===== config.mk =====
export PLATFORM = asap7
export DESIGN_NAME = rx_uart_top
export DESIGN_NICKNAME = d
export VERILOG_FILES = /design/src/rtl/rx_uart_pkg.sv /design/src/rtl/uart_rx_core.sv /design/src/rtl/rx_uart_top.sv
export SDC_FILE = /design/constraint.sdc
export NUM_CORES = 1
export LEC_CHECK = 0
export BUFFER_PORTS_ARGS = -buffer_cell BUFx2_ASAP7_75t_R
export CAP_MARGIN = 30
export CORE_ASPECT_RATIO = 0.8
export CORE_MARGIN = 2.5
export CORE_UTILIZATION = 45
export CORNER = TC
export CTS_BUF_LIST = BUFx4_ASAP7_75t_R BUFx8_ASAP7_75t_R
export CTS_CLUSTER_SIZE = 20
export DETAILED_ROUTE_END_ITERATION = 10
export REMOVE_ABC_BUFFERS = 1
export SLEW_MARGIN = 15
export SYNTH_ARGS = -nofsm -noshare
export SYNTH_HDL_FRONTEND = slang
export SYNTH_SLANG_ARGS = --single-unit
export TNS_END_PERCENT = 100

===== constraint.sdc =====
# times in ps, capacitances in fF
create_clock -name clk -period 655 [get_ports clk]
set_clock_uncertainty 20 [all_clocks]
set_input_delay 98.25 -clock clk [delete_from_list [all_inputs] [get_ports clk]]
set_output_delay 98.25 -clock clk [all_outputs]
set_load 1 [all_outputs]

===== src/rtl/rx_uart_pkg.sv =====
// Shared types and constants for the 8N1 UART receiver that drives the LED bank.
package rx_uart_pkg;

  localparam int CLKS_PER_BIT = 10;
  localparam int DATA_BITS    = 8;

  typedef enum logic [2:0] {
    IDLE    = 3'd0,
    START   = 3'd1,
    DATA    = 3'd2,
    STOP    = 3'd3,
    CLEANUP = 3'd4
  } state_t;

  localparam logic [7:0] ASCII_LF = 8'h0A;
  localparam logic [7:0] ASCII_CR = 8'h0D;

  // Terminal line controls never reach the LEDs.
  function automatic logic is_line_ctrl(input logic [7:0] b);
    return (b == ASCII_LF) || (b == ASCII_CR);
  endfunction

endpackage


===== src/rtl/uart_rx_core.sv =====
// 8N1 receive engine: line synchronizer, frame FSM and LSB-first shift register.
module uart_rx_core
  import rx_uart_pkg::*;
#(
  parameter int CLKS_PER_BIT_P = CLKS_PER_BIT,
  parameter int DATA_BITS_P    = DATA_BITS
) (
  input  logic                   clk,
  input  logic                   rst,
  input  logic                   rx,
  output logic [DATA_BITS_P-1:0] rx_byte,
  output logic                   byte_valid,
  output logic                   frame_err
);

  localparam int CW = $clog2(CLKS_PER_BIT_P);
  localparam int IW = $clog2(DATA_BITS_P);
  localparam logic [CW-1:0] BIT_LAST  = CW'(CLKS_PER_BIT_P - 1);
  localparam logic [CW-1:0] HALF_LAST = CW'(CLKS_PER_BIT_P / 2 - 1);
  localparam logic [IW-1:0] IDX_LAST  = IW'(DATA_BITS_P - 1);

  logic [1:0]             sync_r;
  logic                   rx_s;
  state_t                 state_r, state_s;
  logic [CW-1:0]          cnt_r, cnt_s;
  logic [IW-1:0]          idx_r, idx_s;
  logic [DATA_BITS_P-1:0] shift_r, shift_s;
  logic                   valid_r, valid_s;
  logic                   err_r, err_s;

  // Two-flop synchronizer; resets to the idle-high line level.
  always_ff @(posedge clk or posedge rst) begin
    if (rst) begin
      sync_r <= 2'b11;
    end else begin
      sync_r <= {sync_r[0], rx};
    end
  end

  assign rx_s = sync_r[1];

  // FSM, counters, shift register and status pulses.
  always_ff @(posedge clk or posedge rst) begin
    if (rst) begin
      state_r <= IDLE;
      cnt_r   <= '0;
      idx_r   <= '0;
      shift_r <= '0;
      valid_r <= 1'b0;
      err_r   <= 1'b0;
    end else begin
      state_r <= state_s;
      cnt_r   <= cnt_s;
      idx_r   <= idx_s;
      shift_r <= shift_s;
      valid_r <= valid_s;
      err_r   <= err_s;
    end
  end

  // Next-state: bits are sampled mid-bit, aligned by the half-bit start check.
  always_comb begin
    state_s = state_r;
    cnt_s   = cnt_r;
    idx_s   = idx_r;
    shift_s = shift_r;
    valid_s = 1'b0;
    err_s   = 1'b0;
    case (state_r)
      IDLE: begin
        if (!rx_s) begin
          cnt_s   = '0;
          state_s = START;
        end else begin
          state_s = IDLE;
        end
      end
      START: begin
        if (cnt_r == HALF_LAST) begin
          cnt_s = '0;
          if (!rx_s) begin
            idx_s   = '0;
            state_s = DATA;
          end else begin
            state_s = IDLE;
          end
        end else begin
          cnt_s = cnt_r + CW'(1);
        end
      end
      DATA: begin
        if (cnt_r == BIT_LAST) begin
          cnt_s          = '0;
          shift_s[idx_r] = rx_s;
          if (idx_r == IDX_LAST) begin
            state_s = STOP;
          end else begin
            idx_s = idx_r + IW'(1);
          end
        end else begin
          cnt_s = cnt_r + CW'(1);
        end
      end
      STOP: begin
        if (cnt_r == BIT_LAST) begin
          cnt_s   = '0;
          state_s = CLEANUP;
          if (rx_s) begin
            valid_s = 1'b1;
          end else begin
            err_s = 1'b1;
          end
        end else begin
          cnt_s = cnt_r + CW'(1);
        end
      end
      CLEANUP: begin
        state_s = IDLE;
      end
      default: begin
        state_s = IDLE;
      end
    endcase
  end

  assign rx_byte    = shift_r;
  assign byte_valid = valid_r;
  assign frame_err  = err_r;

endmodule


===== src/rtl/rx_uart_top.sv =====
// UART receiver top: serial line in, last printable byte held on the LED bank.
module rx_uart_top
  import rx_uart_pkg::*;
(
  input  logic       clk,
  input  logic       rst,
  input  logic       bit_serial,
  output logic [7:0] out_to_leds_top
);

  logic [7:0] rx_byte;
  logic       byte_valid;
  logic       frame_err;
  logic [7:0] leds_r;

  uart_rx_core #(
    .CLKS_PER_BIT_P(CLKS_PER_BIT),
    .DATA_BITS_P   (DATA_BITS)
  ) u_core (
    .clk       (clk),
    .rst       (rst),
    .rx        (bit_serial),
    .rx_byte   (rx_byte),
    .byte_valid(byte_valid),
    .frame_err (frame_err)
  );

  // LED register: load only good frames that are not LF/CR.
  always_ff @(posedge clk or posedge rst) begin
    if (rst) begin
      leds_r <= 8'h00;
    end else if (byte_valid && !frame_err && !is_line_ctrl(rx_byte)) begin
      leds_r <= rx_byte;
    end else begin
      leds_r <= leds_r;
    end
  end

  assign out_to_leds_top = leds_r;

endmodule


===== asap7_excerpts/config.mk =====
# From asap7/config.mk (excerpt)
# The design's config.mk overrides what is set with ?=.
export DONT_USE_CELLS          = *x1p*_ASAP7* *xp*_ASAP7*
export DONT_USE_CELLS          += SDF* ICG*
export MIN_ROUTING_LAYER       ?= M2
export MIN_CLK_ROUTING_LAYER   ?= M4
export MAX_ROUTING_LAYER       ?= M7

===== asap7_excerpts/tech.lef =====
# From asap7/lef/asap7_tech_1x_201209.lef (excerpt)
LAYER M1
  TYPE ROUTING ;
  DIRECTION VERTICAL ;
  PITCH 0.036 ;
  WIDTH 0.018 ;
END M1
LAYER M2
  TYPE ROUTING ;
  DIRECTION HORIZONTAL ;
  WIDTH 0.018 ;
  PITCH 0.045 0.036 ;
END M2
LAYER M3
  TYPE ROUTING ;
  DIRECTION VERTICAL ;
  PITCH 0.036 ;
  WIDTH 0.018 ;
END M3
LAYER M4
  TYPE ROUTING ;
  DIRECTION HORIZONTAL ;
  PITCH 0.048 ;
  WIDTH 0.024 ;
END M4
LAYER M5
  TYPE ROUTING ;
  DIRECTION VERTICAL ;
  PITCH 0.048 ;
  WIDTH 0.024 ;
END M5
LAYER M6
  TYPE ROUTING ;
  DIRECTION HORIZONTAL ;
  PITCH 0.064 ;
  WIDTH 0.032 ;
END M6
LAYER M7
  TYPE ROUTING ;
  DIRECTION VERTICAL ;
  PITCH 0.064 ;
  WIDTH 0.032 ;
  TYPE ROUTING ;
  DIRECTION VERTICAL ;
END M7
# From asap7/lef/asap7sc7p5t_28_R_1x_220121a.lef (excerpt)
SITE asap7sc7p5t
  CLASS CORE ;
  SIZE 0.054 BY 0.270 ;
END asap7sc7p5t

===== asap7_excerpts/setRC.tcl =====
# From asap7/setRC.tcl (excerpt)
# Resistance in kohm and capacitance in fF, per um of wire. Final timing uses extracted values instead.
set_layer_rc -layer M2 -resistance 4.62311E-02 -capacitance 1.84542E-01
set_layer_rc -layer M3 -resistance 3.63251E-02 -capacitance 1.53955E-01
set_layer_rc -layer M4 -resistance 2.03083E-02 -capacitance 1.89434E-01
set_layer_rc -layer M5 -resistance 1.93005E-02 -capacitance 1.71593E-01
set_layer_rc -layer M6 -resistance 1.18619E-02 -capacitance 1.76146E-01
set_layer_rc -layer M7 -resistance 1.25311E-02 -capacitance 1.47030E-01
set_wire_rc -signal -resistance 3.23151E-02 -capacitance 1.73323E-01
set_wire_rc -clock -resistance 5.13971E-02 -capacitance 1.44549E-01

===== asap7_excerpts/cells.lib =====
/* Parts of the Liberty data used for synthesis and timing (excerpt, values as in the source).
   Cells: for some kinds of gate, the type with the most total area after synthesis of run 1. Some
   cells of the worst setup path after layout of run 1 are included. Delay tables are given for some
   arcs of that path, cut to the rows and columns near its slews and loads. Where several tables fit
   an arc's edges, the slowest sets its delay; tables that set no delay on this path are left out.
   Units and nominal conditions, the same in each file, are given once. Everything else is left out.
   */
/* asap7/lib/NLDM/asap7sc7p5t_AO_RVT_TT_nldm_211120.lib.gz */
library (asap7sc7p5t_AO_RVT_TT_nldm_211120) {
  delay_model : table_lookup;
  capacitive_load_unit (1,ff);
  leakage_power_unit : "1pW";
  time_unit : "1ps";
  voltage_unit : "1V";
  nom_temperature : 25;
  nom_voltage : 0.7;
  operating_conditions (PVT_0P7V_25C) {
    process : 1;
    temperature : 25;
    voltage : 0.7;
  }
  lu_table_template (delay_template_7x7_x1) {
    variable_1 : input_net_transition;
    variable_2 : total_output_net_capacitance;
  }
  cell (AO31x2_ASAP7_75t_R) {
    area : 0.23328;
    pin (Y) {
      direction : output;
      function : "(A1 * A2 * A3) + (B)";
      timing () {
        related_pin : "A3";
        timing_sense : positive_unate;
        timing_type : combinational;
        cell_fall (delay_template_7x7_x1) {
          index_1 ("20, 40");
          index_2 ("2.88, 5.76, 11.52");
          values ( \
            "27.3941, 32.6787, 42.3936", \
            "31.9973, 37.3423, 47.0429" \
          );
        }
      }
    }
    pin (A1) {
      direction : input;
      capacitance : 1.10756;
    }
    pin (A2) {
      direction : input;
      capacitance : 1.03094;
    }
    pin (A3) {
      direction : input;
      capacitance : 1.02065;
    }
    pin (B) {
      direction : input;
      capacitance : 0.911775;
    }
  }
}
/* asap7/lib/NLDM/asap7sc7p5t_INVBUF_RVT_TT_nldm_220122.lib.gz */
library (asap7sc7p5t_INVBUF_RVT_TT_nldm_211120) {
  lu_table_template (delay_template_7x7_x1) {
    variable_1 : input_net_transition;
    variable_2 : total_output_net_capacitance;
  }
  cell (INVx1_ASAP7_75t_R) {
    area : 0.04374;
    leakage_power () {
      value : 51.1588;
    }
    pin (Y) {
      direction : output;
      function : "!A";
      timing () {
        related_pin : "A";
        timing_sense : negative_unate;
        timing_type : combinational;
        cell_fall (delay_template_7x7_x1) {
          index_1 ("80, 160, 320");
          index_2 ("1.44, 2.88");
          values ( \
            "23.7179, 33.1966", \
            "31.2389, 44.3655", \
            "40.4989, 58.5851" \
          );
        }
      }
    }
    pin (A) {
      direction : input;
      capacitance : 0.619928;
    }
  }
}
/* asap7/lib/NLDM/asap7sc7p5t_OA_RVT_TT_nldm_211120.lib.gz */
library (asap7sc7p5t_OA_RVT_TT_nldm_211120) {
  cell (OA21x2_ASAP7_75t_R) {
    area : 0.10206;
    leakage_power () {
      value : 177.822;
    }
    pin (Y) {
      direction : output;
      function : "(A1 * B) + (A2 * B)";
    }
    pin (A1) {
      direction : input;
      capacitance : 0.554684;
    }
    pin (A2) {
      direction : input;
      capacitance : 0.584891;
    }
    pin (B) {
      direction : input;
      capacitance : 0.572654;
    }
  }
}
/* asap7/lib/NLDM/asap7sc7p5t_SEQ_RVT_TT_nldm_220123.lib */
library (asap7sc7p5t_SEQ_RVT_TT_nldm_220123) {
  lu_table_template (delay_template_7x7) {
    variable_1 : input_net_transition;
    variable_2 : total_output_net_capacitance;
  }
  cell (DFFASRHQNx1_ASAP7_75t_R) {
    area : 0.37908;
    leakage_power () {
      value : 288.555;
    }
    pin (QN) {
      direction : output;
      function : "IQN";
      timing () {
        related_pin : "CLK";
        timing_sense : non_unate;
        timing_type : rising_edge;
        cell_rise (delay_template_7x7) {
          index_1 ("5, 10, 20");
          index_2 ("5.76, 11.52");
          values ( \
            "79.1087, 103.387", \
            "80.8384, 105.117", \
            "84.197, 108.496" \
          );
        }
      }
    }
    pin (CLK) {
      direction : input;
      capacitance : 0.462899;
    }
    pin (D) {
      direction : input;
      capacitance : 0.561679;
    }
    pin (RESETN) {
      direction : input;
      capacitance : 0.73979;
    }
    pin (SETN) {
      direction : input;
      capacitance : 1.07945;
    }
    ff (IQN,IQNN) {
      clear : "!SETN";
      clocked_on : "CLK";
      next_state : "!D";
      preset : "!RESETN";
    }
  }
}
/* asap7/lib/NLDM/asap7sc7p5t_SIMPLE_RVT_TT_nldm_211120.lib.gz */
library (asap7sc7p5t_SIMPLE_RVT_TT_nldm_211120) {
  lu_table_template (delay_template_7x7_x1) {
    variable_1 : input_net_transition;
    variable_2 : total_output_net_capacitance;
  }
  cell (AND2x2_ASAP7_75t_R) {
    area : 0.08748;
    pin (Y) {
      direction : output;
      function : "(A * B)";
      timing () {
        related_pin : "B";
        timing_sense : positive_unate;
        timing_type : combinational;
        cell_rise (delay_template_7x7_x1) {
          index_1 ("5, 10");
          index_2 ("1.44, 2.88");
          values ( \
            "19.3874, 22.9997", \
            "21.042, 24.6474" \
          );
        }
      }
    }
    pin (A) {
      direction : input;
      capacitance : 0.483326;
    }
    pin (B) {
      direction : input;
      capacitance : 0.526322;
    }
  }
  cell (OR4x2_ASAP7_75t_R) {
    area : 0.11664;
    pin (Y) {
      direction : output;
      function : "(A) + (B) + (C) + (D)";
      timing () {
        related_pin : "D";
        timing_sense : positive_unate;
        timing_type : combinational;
        cell_fall (delay_template_7x7_x1) {
          index_1 ("20, 40, 80");
          index_2 ("1.44, 2.88, 5.76");
          values ( \
            "48.3462, 53.0483, 60.4721", \
            "51.7087, 56.423, 63.8221", \
            "57.3003, 62.1038, 69.6292" \
          );
        }
      }
    }
    pin (A) {
      direction : input;
      capacitance : 0.594252;
    }
    pin (B) {
      direction : input;
      capacitance : 0.551577;
    }
    pin (C) {
      direction : input;
      capacitance : 0.548324;
    }
    pin (D) {
      direction : input;
      capacitance : 0.565738;
    }
  }
  cell (XNOR2x2_ASAP7_75t_R) {
    area : 0.16038;
    pin (Y) {
      direction : output;
      function : "(A * B) + (!A * !B)";
      timing () {
        related_pin : "B";
        timing_sense : negative_unate;
        timing_type : combinational;
        when : "!A";
        cell_rise (delay_template_7x7_x1) {
          index_1 ("10, 20");
          index_2 ("1.44, 2.88");
          values ( \
            "29.7374, 33.0178", \
            "32.7222, 36.0274" \
          );
        }
      }
    }
    pin (A) {
      direction : input;
      capacitance : 0.972655;
    }
    pin (B) {
      direction : input;
      capacitance : 0.940348;
    }
  }
}

Use of the excerpt's cells after synthesis of run 1:

Cells by type
* DFFASRHQNx1: number 30, total area 11.372 um^2
* OA21x2: number 12, total area 1.225 um^2
* INVx1: number 27, total area 1.181 um^2
* AND2x2: number 6, total area 0.525 um^2
* XNOR2x2: number 2, total area 0.321 um^2
* AO31x2: number 1, total area 0.233 um^2
* OR4x2: number 1, total area 0.117 um^2
* types not in the excerpt (25): number 82, total area 8.558 um^2
* all cells: number 161, total area 23.532 um^2

Worst setup path after layout of run 1, arc by arc:

Extracted parasitics: loads include the wires, and delays are computed at the effective capacitance, not at the whole load.

* kind: reg2reg
* clock arrival at the launching flip-flop: 53.3 ps

Arc by arc
* DFFASRHQNx1: timing arc CLK -> QN, edges rise -> rise, input wire delay 0.0 ps, slew at the input 19.2 ps, output load 8.06 fF, arc delay 93.0 ps, arrival at the output 146.3 ps
* INVx1: timing arc A -> Y, edges rise -> fall, input wire delay 1.5 ps, slew at the input 85.9 ps, output load 2.86 fF, arc delay 33.8 ps, arrival at the output 181.6 ps
* AO31x2: timing arc A3 -> Y, edges fall -> fall, input wire delay 0.1 ps, slew at the input 38.9 ps, output load 4.92 fF, arc delay 35.1 ps, arrival at the output 216.8 ps
* OR4x2: timing arc D -> Y, edges fall -> fall, input wire delay 0.9 ps, slew at the input 22.8 ps, output load 1.00 fF, arc delay 47.4 ps, arrival at the output 265.1 ps
* XNOR2x2: timing arc B -> Y, edges fall -> rise, input wire delay 0.1 ps, slew at the input 15.8 ps, output load 0.58 fF, arc delay 29.5 ps, arrival at the output 294.7 ps
* AND2x2: timing arc B -> Y, edges rise -> rise, input wire delay 0.0 ps, slew at the input 9.0 ps, output load 0.66 fF, arc delay 18.8 ps, arrival at the output 313.5 ps

* data arrival time: 313.5 ps
* data required time: 673.3 ps
* path slack: 359.7 ps

==> results_dict.tcl, run 1 <==
set metrics [dict create \
    drc 0 \
    cp.required_ps 673 \
    grt_pass1_wl_um 668 \
    die_h_um 11.47 \
    tns_ps 0 \
    rsz0062_at_grt "no" \
    area_delta_synth_final_pct 15.80 \
    die_x_um 13.08 \
    tightest_slew_ps 121.0 \
    place_ws_ps 364.4 \
    power_density_mw_per_mm2 8235 \
    placementRows 23 \
    cts_buffers 5 \
    vias_per_cell 6.216 \
    io_pins 11 \
    initial_core_util 0.4710 \
    wirelength_um 398 \
    layout_common_cells "DFFASRHQNx1 (30), TIEHIx1 (30), INVx1 (27)" \
    dpl.hpwl_um 304.1 \
    m2Wirelength_um 167 \
    cts_hold_buf 0 \
    arrival_ps 314 \
    grt_max_degree 19 \
    layout-drive-gt1-share 0.2549 \
    synth.avg_cell_area_um2 0.1462 \
    clockRootBuffer "BUFx4" \
    use_m3 0.05849 \
    status "complete, no violations" \
    htree_levels 2 \
    period_share 0.4508 \
    clockBufferDepth 2 \
    crit_path_start "u_core.sync_r[1]$_DFF_PP1_" \
    setup_viol 0 \
    port_buffers 10 \
    ys_ff_latch 30 \
    grt_busiest_layer "M2" \
    maxCapViolCount 0 \
    critPathLaunchType "register" \
    core-area_um2 49.97 \
    dr.pass1.iters 2 \
    cts_tree "done" \
    syn_inst 161 \
    wl_m4_um 41 \
    grt_util_m4 0.01945 \
    clkTransAtPathRegs_ps 19 \
    power.leakage_nw 17.77 \
    crit_fanout 11 \
    relSlewSlack 0.6220 \
    clock_latency_ps 54 \
    antennaDiodeCount 0 \
    first_iter_violations 36 \
    wl_per_cell_um 1.592 \
    synth_area_um2 23.53 \
    yosys_warnings 1 \
    crit_type "register to register" \
    min_path_type "primary input to register" \
    wl_m3_um 184 \
    synth.distinct_cells 32 \
    fill_cells 289 \
    final_hold_viol_count 0 \
    cts.sinks 30 \
    ys_seq_area_frac 0.4833 \
    vias 1554 \
    dieArea_um2 150.0 \
    fmax_mhz 3387 \
    cp-end-kind "register" \
    setup_ws_ps 359.7 \
    grt_pass1_vias 1393 \
    fin_crit_ps 295.3 \
    gr-usage-all-layers 0.03426 \
    hp-start "bit_serial" \
    use_m2 0.08349 \
    ant_nets 0 \
    peakVddDrop_uv 2796 \
    cts_setup_buffers 0 \
    nets 206 \
    finalMaxSlewViolations 0 \
    grt_overflow 0 \
    gp_congestion 0.5207 \
    cts_resized 0 \
    reg2reg_from "u_core.sync_r[1]$_DFF_PP1_" \
]
[cell type report]
cell class / count / area, um2 / area share
sequential: 30 / 11.37 / 0.4173
multi-input combinational: 95 / 10.19 / 0.3740
inverter: 30 / 1.385 / 0.05083
tap: 46 / 1.341 / 0.04922
tie: 30 / 1.312 / 0.04815
timing repair buffer: 11 / 0.8165 / 0.02996
clock buffer: 6 / 0.6853 / 0.02515
clock inverter: 2 / 0.1458 / 0.005350
[worst max-delay path, cell delays in order (launching register included)]
cell and delay (ps):
DFFASRHQNx1 93, INVx1 34, AO31x2 35, OR4x2 47
XNOR2x2 29, AND2x2 19
[cell usage after synthesis, drive strengths merged]
| cell type | count | area, um2 |
|---|---|---|
| OA211 | 1 | 0.1166 |
| AO32 | 3 | 0.3499 |
| AOI21 | 8 | 0.9331 |
| AOI211 | 1 | 0.1750 |
| NAND2 | 9 | 0.8456 |
| NOR2 | 4 | 0.3499 |
| AOI22 | 2 | 0.2916 |
| AND3 | 12 | 1.400 |
| INV | 30 | 1.385 |
| AND5 | 2 | 0.2333 |
| DFFASRHQN | 30 | 11.37 |
| OR2 | 1 | 0.08748 |
| NAND3 | 1 | 0.1604 |
| OA21 | 12 | 1.225 |
| AND4 | 8 | 0.8456 |
| BUF | 5 | 0.5395 |
| TIEHI | 1 | 0.04374 |
| OR4 | 7 | 0.7290 |
| OAI21 | 2 | 0.2333 |
| OR3 | 4 | 0.3499 |
| AND2 | 6 | 0.5249 |
| AO31 | 1 | 0.2333 |
| XNOR2 | 2 | 0.3208 |
| AO21 | 9 | 0.7873 |
[metrics by stage]
step                cell area [um2]  hold WS, ps  power (mW)  std cells    util
global placement              26.42        27.89      0.1851        242  0.5287
detailed placement            26.42        27.01      0.1864        242  0.5287
floorplan                     24.26        26.63      0.1686        185       -
global route                  27.25        21.05      0.2344        250  0.5454
finish                        27.25        24.23      0.2244        250  0.5454
CTS                           27.25        23.50      0.2255        250  0.5454
[where the power goes]
group	internal, mW	total, mW	switching [mW]
registers	0.0674	0.0857	0.0182
clock network	0.0199	0.0394	0.0195
logic	0.0496	0.0993	0.0496
total	0.137	0.224	0.0874
[per-layer routing]
metal	vias up	share of wire
M7	-	0
M6	0	0
M5	0	0.013
M4	7	0.10
M3	75	0.46
M2	869	0.42
M1	603	-
[registers in the layout, indices dropped and copies added, names as in the netlist]
name and flops:
u_core.byte_valid 1, u_core.cnt_r 4, u_core.state_r 3, u_core.sync_r 2
u_core.idx_r 3, out_to_leds_top 8, u_core.frame_err 1, u_core.rx_byte 8
[logic make-up after synthesis]
family                    Yosys count  share of synthesized area
buffers and inverters              35                    0.08178
and+or+nand+nor                    54                     0.2348
other                               1                   0.001859
AOI/OAI and AO/OA                  39                     0.1846
xor gates and xnor gates            2                    0.01363
DFF                                30                     0.4833
[final timing paths]
check / end / slack (ps) / cells past startpoint
worst min register to register: u_core.sync_r[1]$_DFF_PP1_ / 26 / 1
worst max-delay path: u_core.cnt_r[3]$_DFFE_PP0P_ / 360 / 5
worst min-delay path: u_core.sync_r[0]$_DFF_PP1_ / 24 / 1
min in group asynchronous: u_core.cnt_r[2]$_DFFE_PP0P_ / 47 / 2
max in group asynchronous: u_core.rx_byte[7]$_DFFE_PP0P_ / 482 / 3
worst max register to register: u_core.cnt_r[3]$_DFFE_PP0P_ / 360 / 5
Note: power is estimated with default switching activity, not from simulation.
==> run 2, diff against run 1 <==
==> constraint.sdc (replaced) <==
# times in ps, capacitances in fF
create_clock -name clk -period 300 [get_ports clk]
set_clock_uncertainty 20 [all_clocks]
set_input_delay 45 -clock clk [delete_from_list [all_inputs] [get_ports clk]]
set_output_delay 45 -clock clk [all_outputs]
set_load 1 [all_outputs]
==> run 2 against run 1 <==
  * Count of clock-buffer cells in the layout increased by 1
  * Non-clock buffer count increased by 7
  * First-iteration DRC count increased by 5.6%
  * Cell area increased by 2.2%
  * Sequential share of layout area decreased by 0.90 points
  * Fmax increased by 5.5%
  * Routed wire length increased by 1.5%
  * Critical endpoint is now u_core.rx_byte[1]$_DFFE_PP0P_
  * Highest routed layer unchanged
==> results_dict.tcl, run 2 (same netlist as run 1, synthesis figures left out) <==
set metrics [dict create \
    final_cell_area_um2 27.85 \
    power_density_mw_per_mm2 17720 \
    fin_crit_ps 279.8 \
    cts_setup_buffers 0 \
    antennaDiodeCount 0 \
    rsz0062_at_grt "no" \
    critPathLaunchType "register" \
    cp.required_ps 317 \
    status "complete, no violations" \
    arrival_ps 297 \
    p_seq_frac 0.368 \
    initial_core_util 0.4710 \
    htree_levels 2 \
    dieArea_um2 150.0 \
    power.leakage_nw 18.74 \
    cts_tree "done" \
    period_share 0.9328 \
    drc 0 \
    reg2reg_from "u_core.cnt_r[0]$_DFFE_PP0P_" \
    netSwitchingFraction 0.3835 \
    first_iter_violations 38 \
    placementRows 23 \
    nets 213 \
    dpl.hpwl_um 316.9 \
    relSlewSlack 0.5152 \
    crit_type "register to register" \
    min_path_type "primary input to asynchronous set/reset pin" \
    port_buffers 10 \
    clockRootBuffer "BUFx4" \
    clkTransAtPathRegs_ps 19 \
    cts_buffers 5 \
    vias_per_cell 6.109 \
    cts_resized 0 \
    layout-drive-gt1-share 0.2796 \
    final_hold_viol_count 0 \
    tns_ps 0 \
    grt_pass1_vias 1395 \
    grt_max_degree 18 \
    tightest_slew_ps 155.1 \
    cp-end-kind "register" \
    gp_congestion 0.5295 \
    setup_viol 0 \
    p_sw_mw 0.1892 \
    r2r_cells 5 \
    grt_overflow 0 \
    gr-usage-all-layers 0.03343 \
    fmax_mhz 3573 \
    cts.sinks 30 \
    io_pins 11 \
    wl_per_cell_um 1.572 \
    place_area_um2 26.91 \
    die_h_um 11.47 \
    clockBufferDepth 2 \
    cts_hold_buf 2 \
    maxCapViolCount 0 \
    reg2reg_to "u_core.rx_byte[1]$_DFFE_PP0P_" \
    die_x_um 13.08 \
    core-area_um2 49.97 \
    pwr-share-comb 0.464 \
    dr.pass1.iters 2 \
    wirelength_um 404 \
    reg2reg_slack_ps 20 \
    vias 1570 \
    area_delta_synth_final_pct 18.34 \
    layout_common_cells "DFFASRHQNx1 (30), TIEHIx1 (30), INVx1 (27)" \
    peakVddDrop_uv 6302 \
    ant_nets 0 \
    grt_pass1_wl_um 658 \
    p_clk_frac 0.168 \
    p_int_mw 0.3042 \
    crit_fanout 10 \
    clock_latency_ps 53 \
    finalMaxSlewViolations 0 \
]
[run 2: changes by cell type in the layout (fill, tap and decap cells not counted), sizes merged]
cell,previous run,this run
BUF,17,25
INV,32,31
[run 2: cell type report]
type | count | area (um2)
fill | 270 | 22.12
sequential | 30 | 11.37
multi-input combinational | 95 | 10.19
timing repair buffer | 18 | 1.458
inverter | 30 | 1.385
tap | 46 | 1.341
tie | 30 | 1.312
clock buffer | 7 | 0.7144
clock inverter | 1 | 0.07290
[run 2: per-layer routing]
layer | share of wire | vias up | wire [um] | GRT usage
M1 | - | 617 | - | -
M2 | 0.43 | 871 | 173 | 0.08129
M3 | 0.46 | 75 | 187 | 0.05888
M4 | 0.094 | 7 | 38 | 0.01486
M5 | 0.012 | 0 | 5 | 0.008751
M6 | 0 | 0 | 0 | 0
M7 | 0 | - | 0 | 0
[run 2: per-stage QoR]
step           std cells  total power, mW  hold WS (ps)    util  setup slack [ps]
6_report             257           0.4935         3.480  0.5573             20.16
3_3_place_gp         247           0.4106         26.70  0.5387             23.02
4_1_cts              257           0.4969         3.111  0.5573             21.20
5_1_grt              257           0.5152         2.582  0.5573             15.12
2_1_floorplan        185           0.3681         14.62       -             24.80
3_5_place_dp         247           0.4145         26.92  0.5387             19.24
[run 2: worst max-delay path by stage]
stage                                     to                           from  slack [ps]  cells past startpoint
5_1_grt        u_core.rx_byte[3]$_DFFE_PP0P_    u_core.cnt_r[0]$_DFFE_PP0P_          15                      5
2_1_floorplan    u_core.cnt_r[3]$_DFFE_PP0P_     u_core.sync_r[1]$_DFF_PP1_          25                      5
3_5_place_dp     u_core.idx_r[2]$_DFFE_PP0P_  u_core.state_r[2]$_DFFE_PP0P_          19                      4
4_1_cts        u_core.rx_byte[1]$_DFFE_PP0P_    u_core.cnt_r[0]$_DFFE_PP0P_          21                      5
3_3_place_gp     u_core.idx_r[2]$_DFFE_PP0P_    u_core.cnt_r[0]$_DFFE_PP0P_          23                      5
6_report       u_core.rx_byte[1]$_DFFE_PP0P_    u_core.cnt_r[0]$_DFFE_PP0P_          20                      5
[run 2: power by group through the flow]
stage | Sequential, mW | Clock (mW) | Combinational (mW)
2_1_floorplan | 0.184 | 0 | 0.184
3_3_place_gp | 0.183 | 0 | 0.227
3_5_place_dp | 0.184 | 0 | 0.231
4_1_cts | 0.182 | 0.0844 | 0.231
5_1_grt | 0.185 | 0.0891 | 0.242
6_report | 0.182 | 0.0829 | 0.229
[run 2: worst max-delay path, stage by stage (launching register included)]
cell and delay [ps]:
DFFASRHQNx1 84, INVx4 17, AND4x2 56, AND3x4 40, AO21x1 21, OA21x2 21
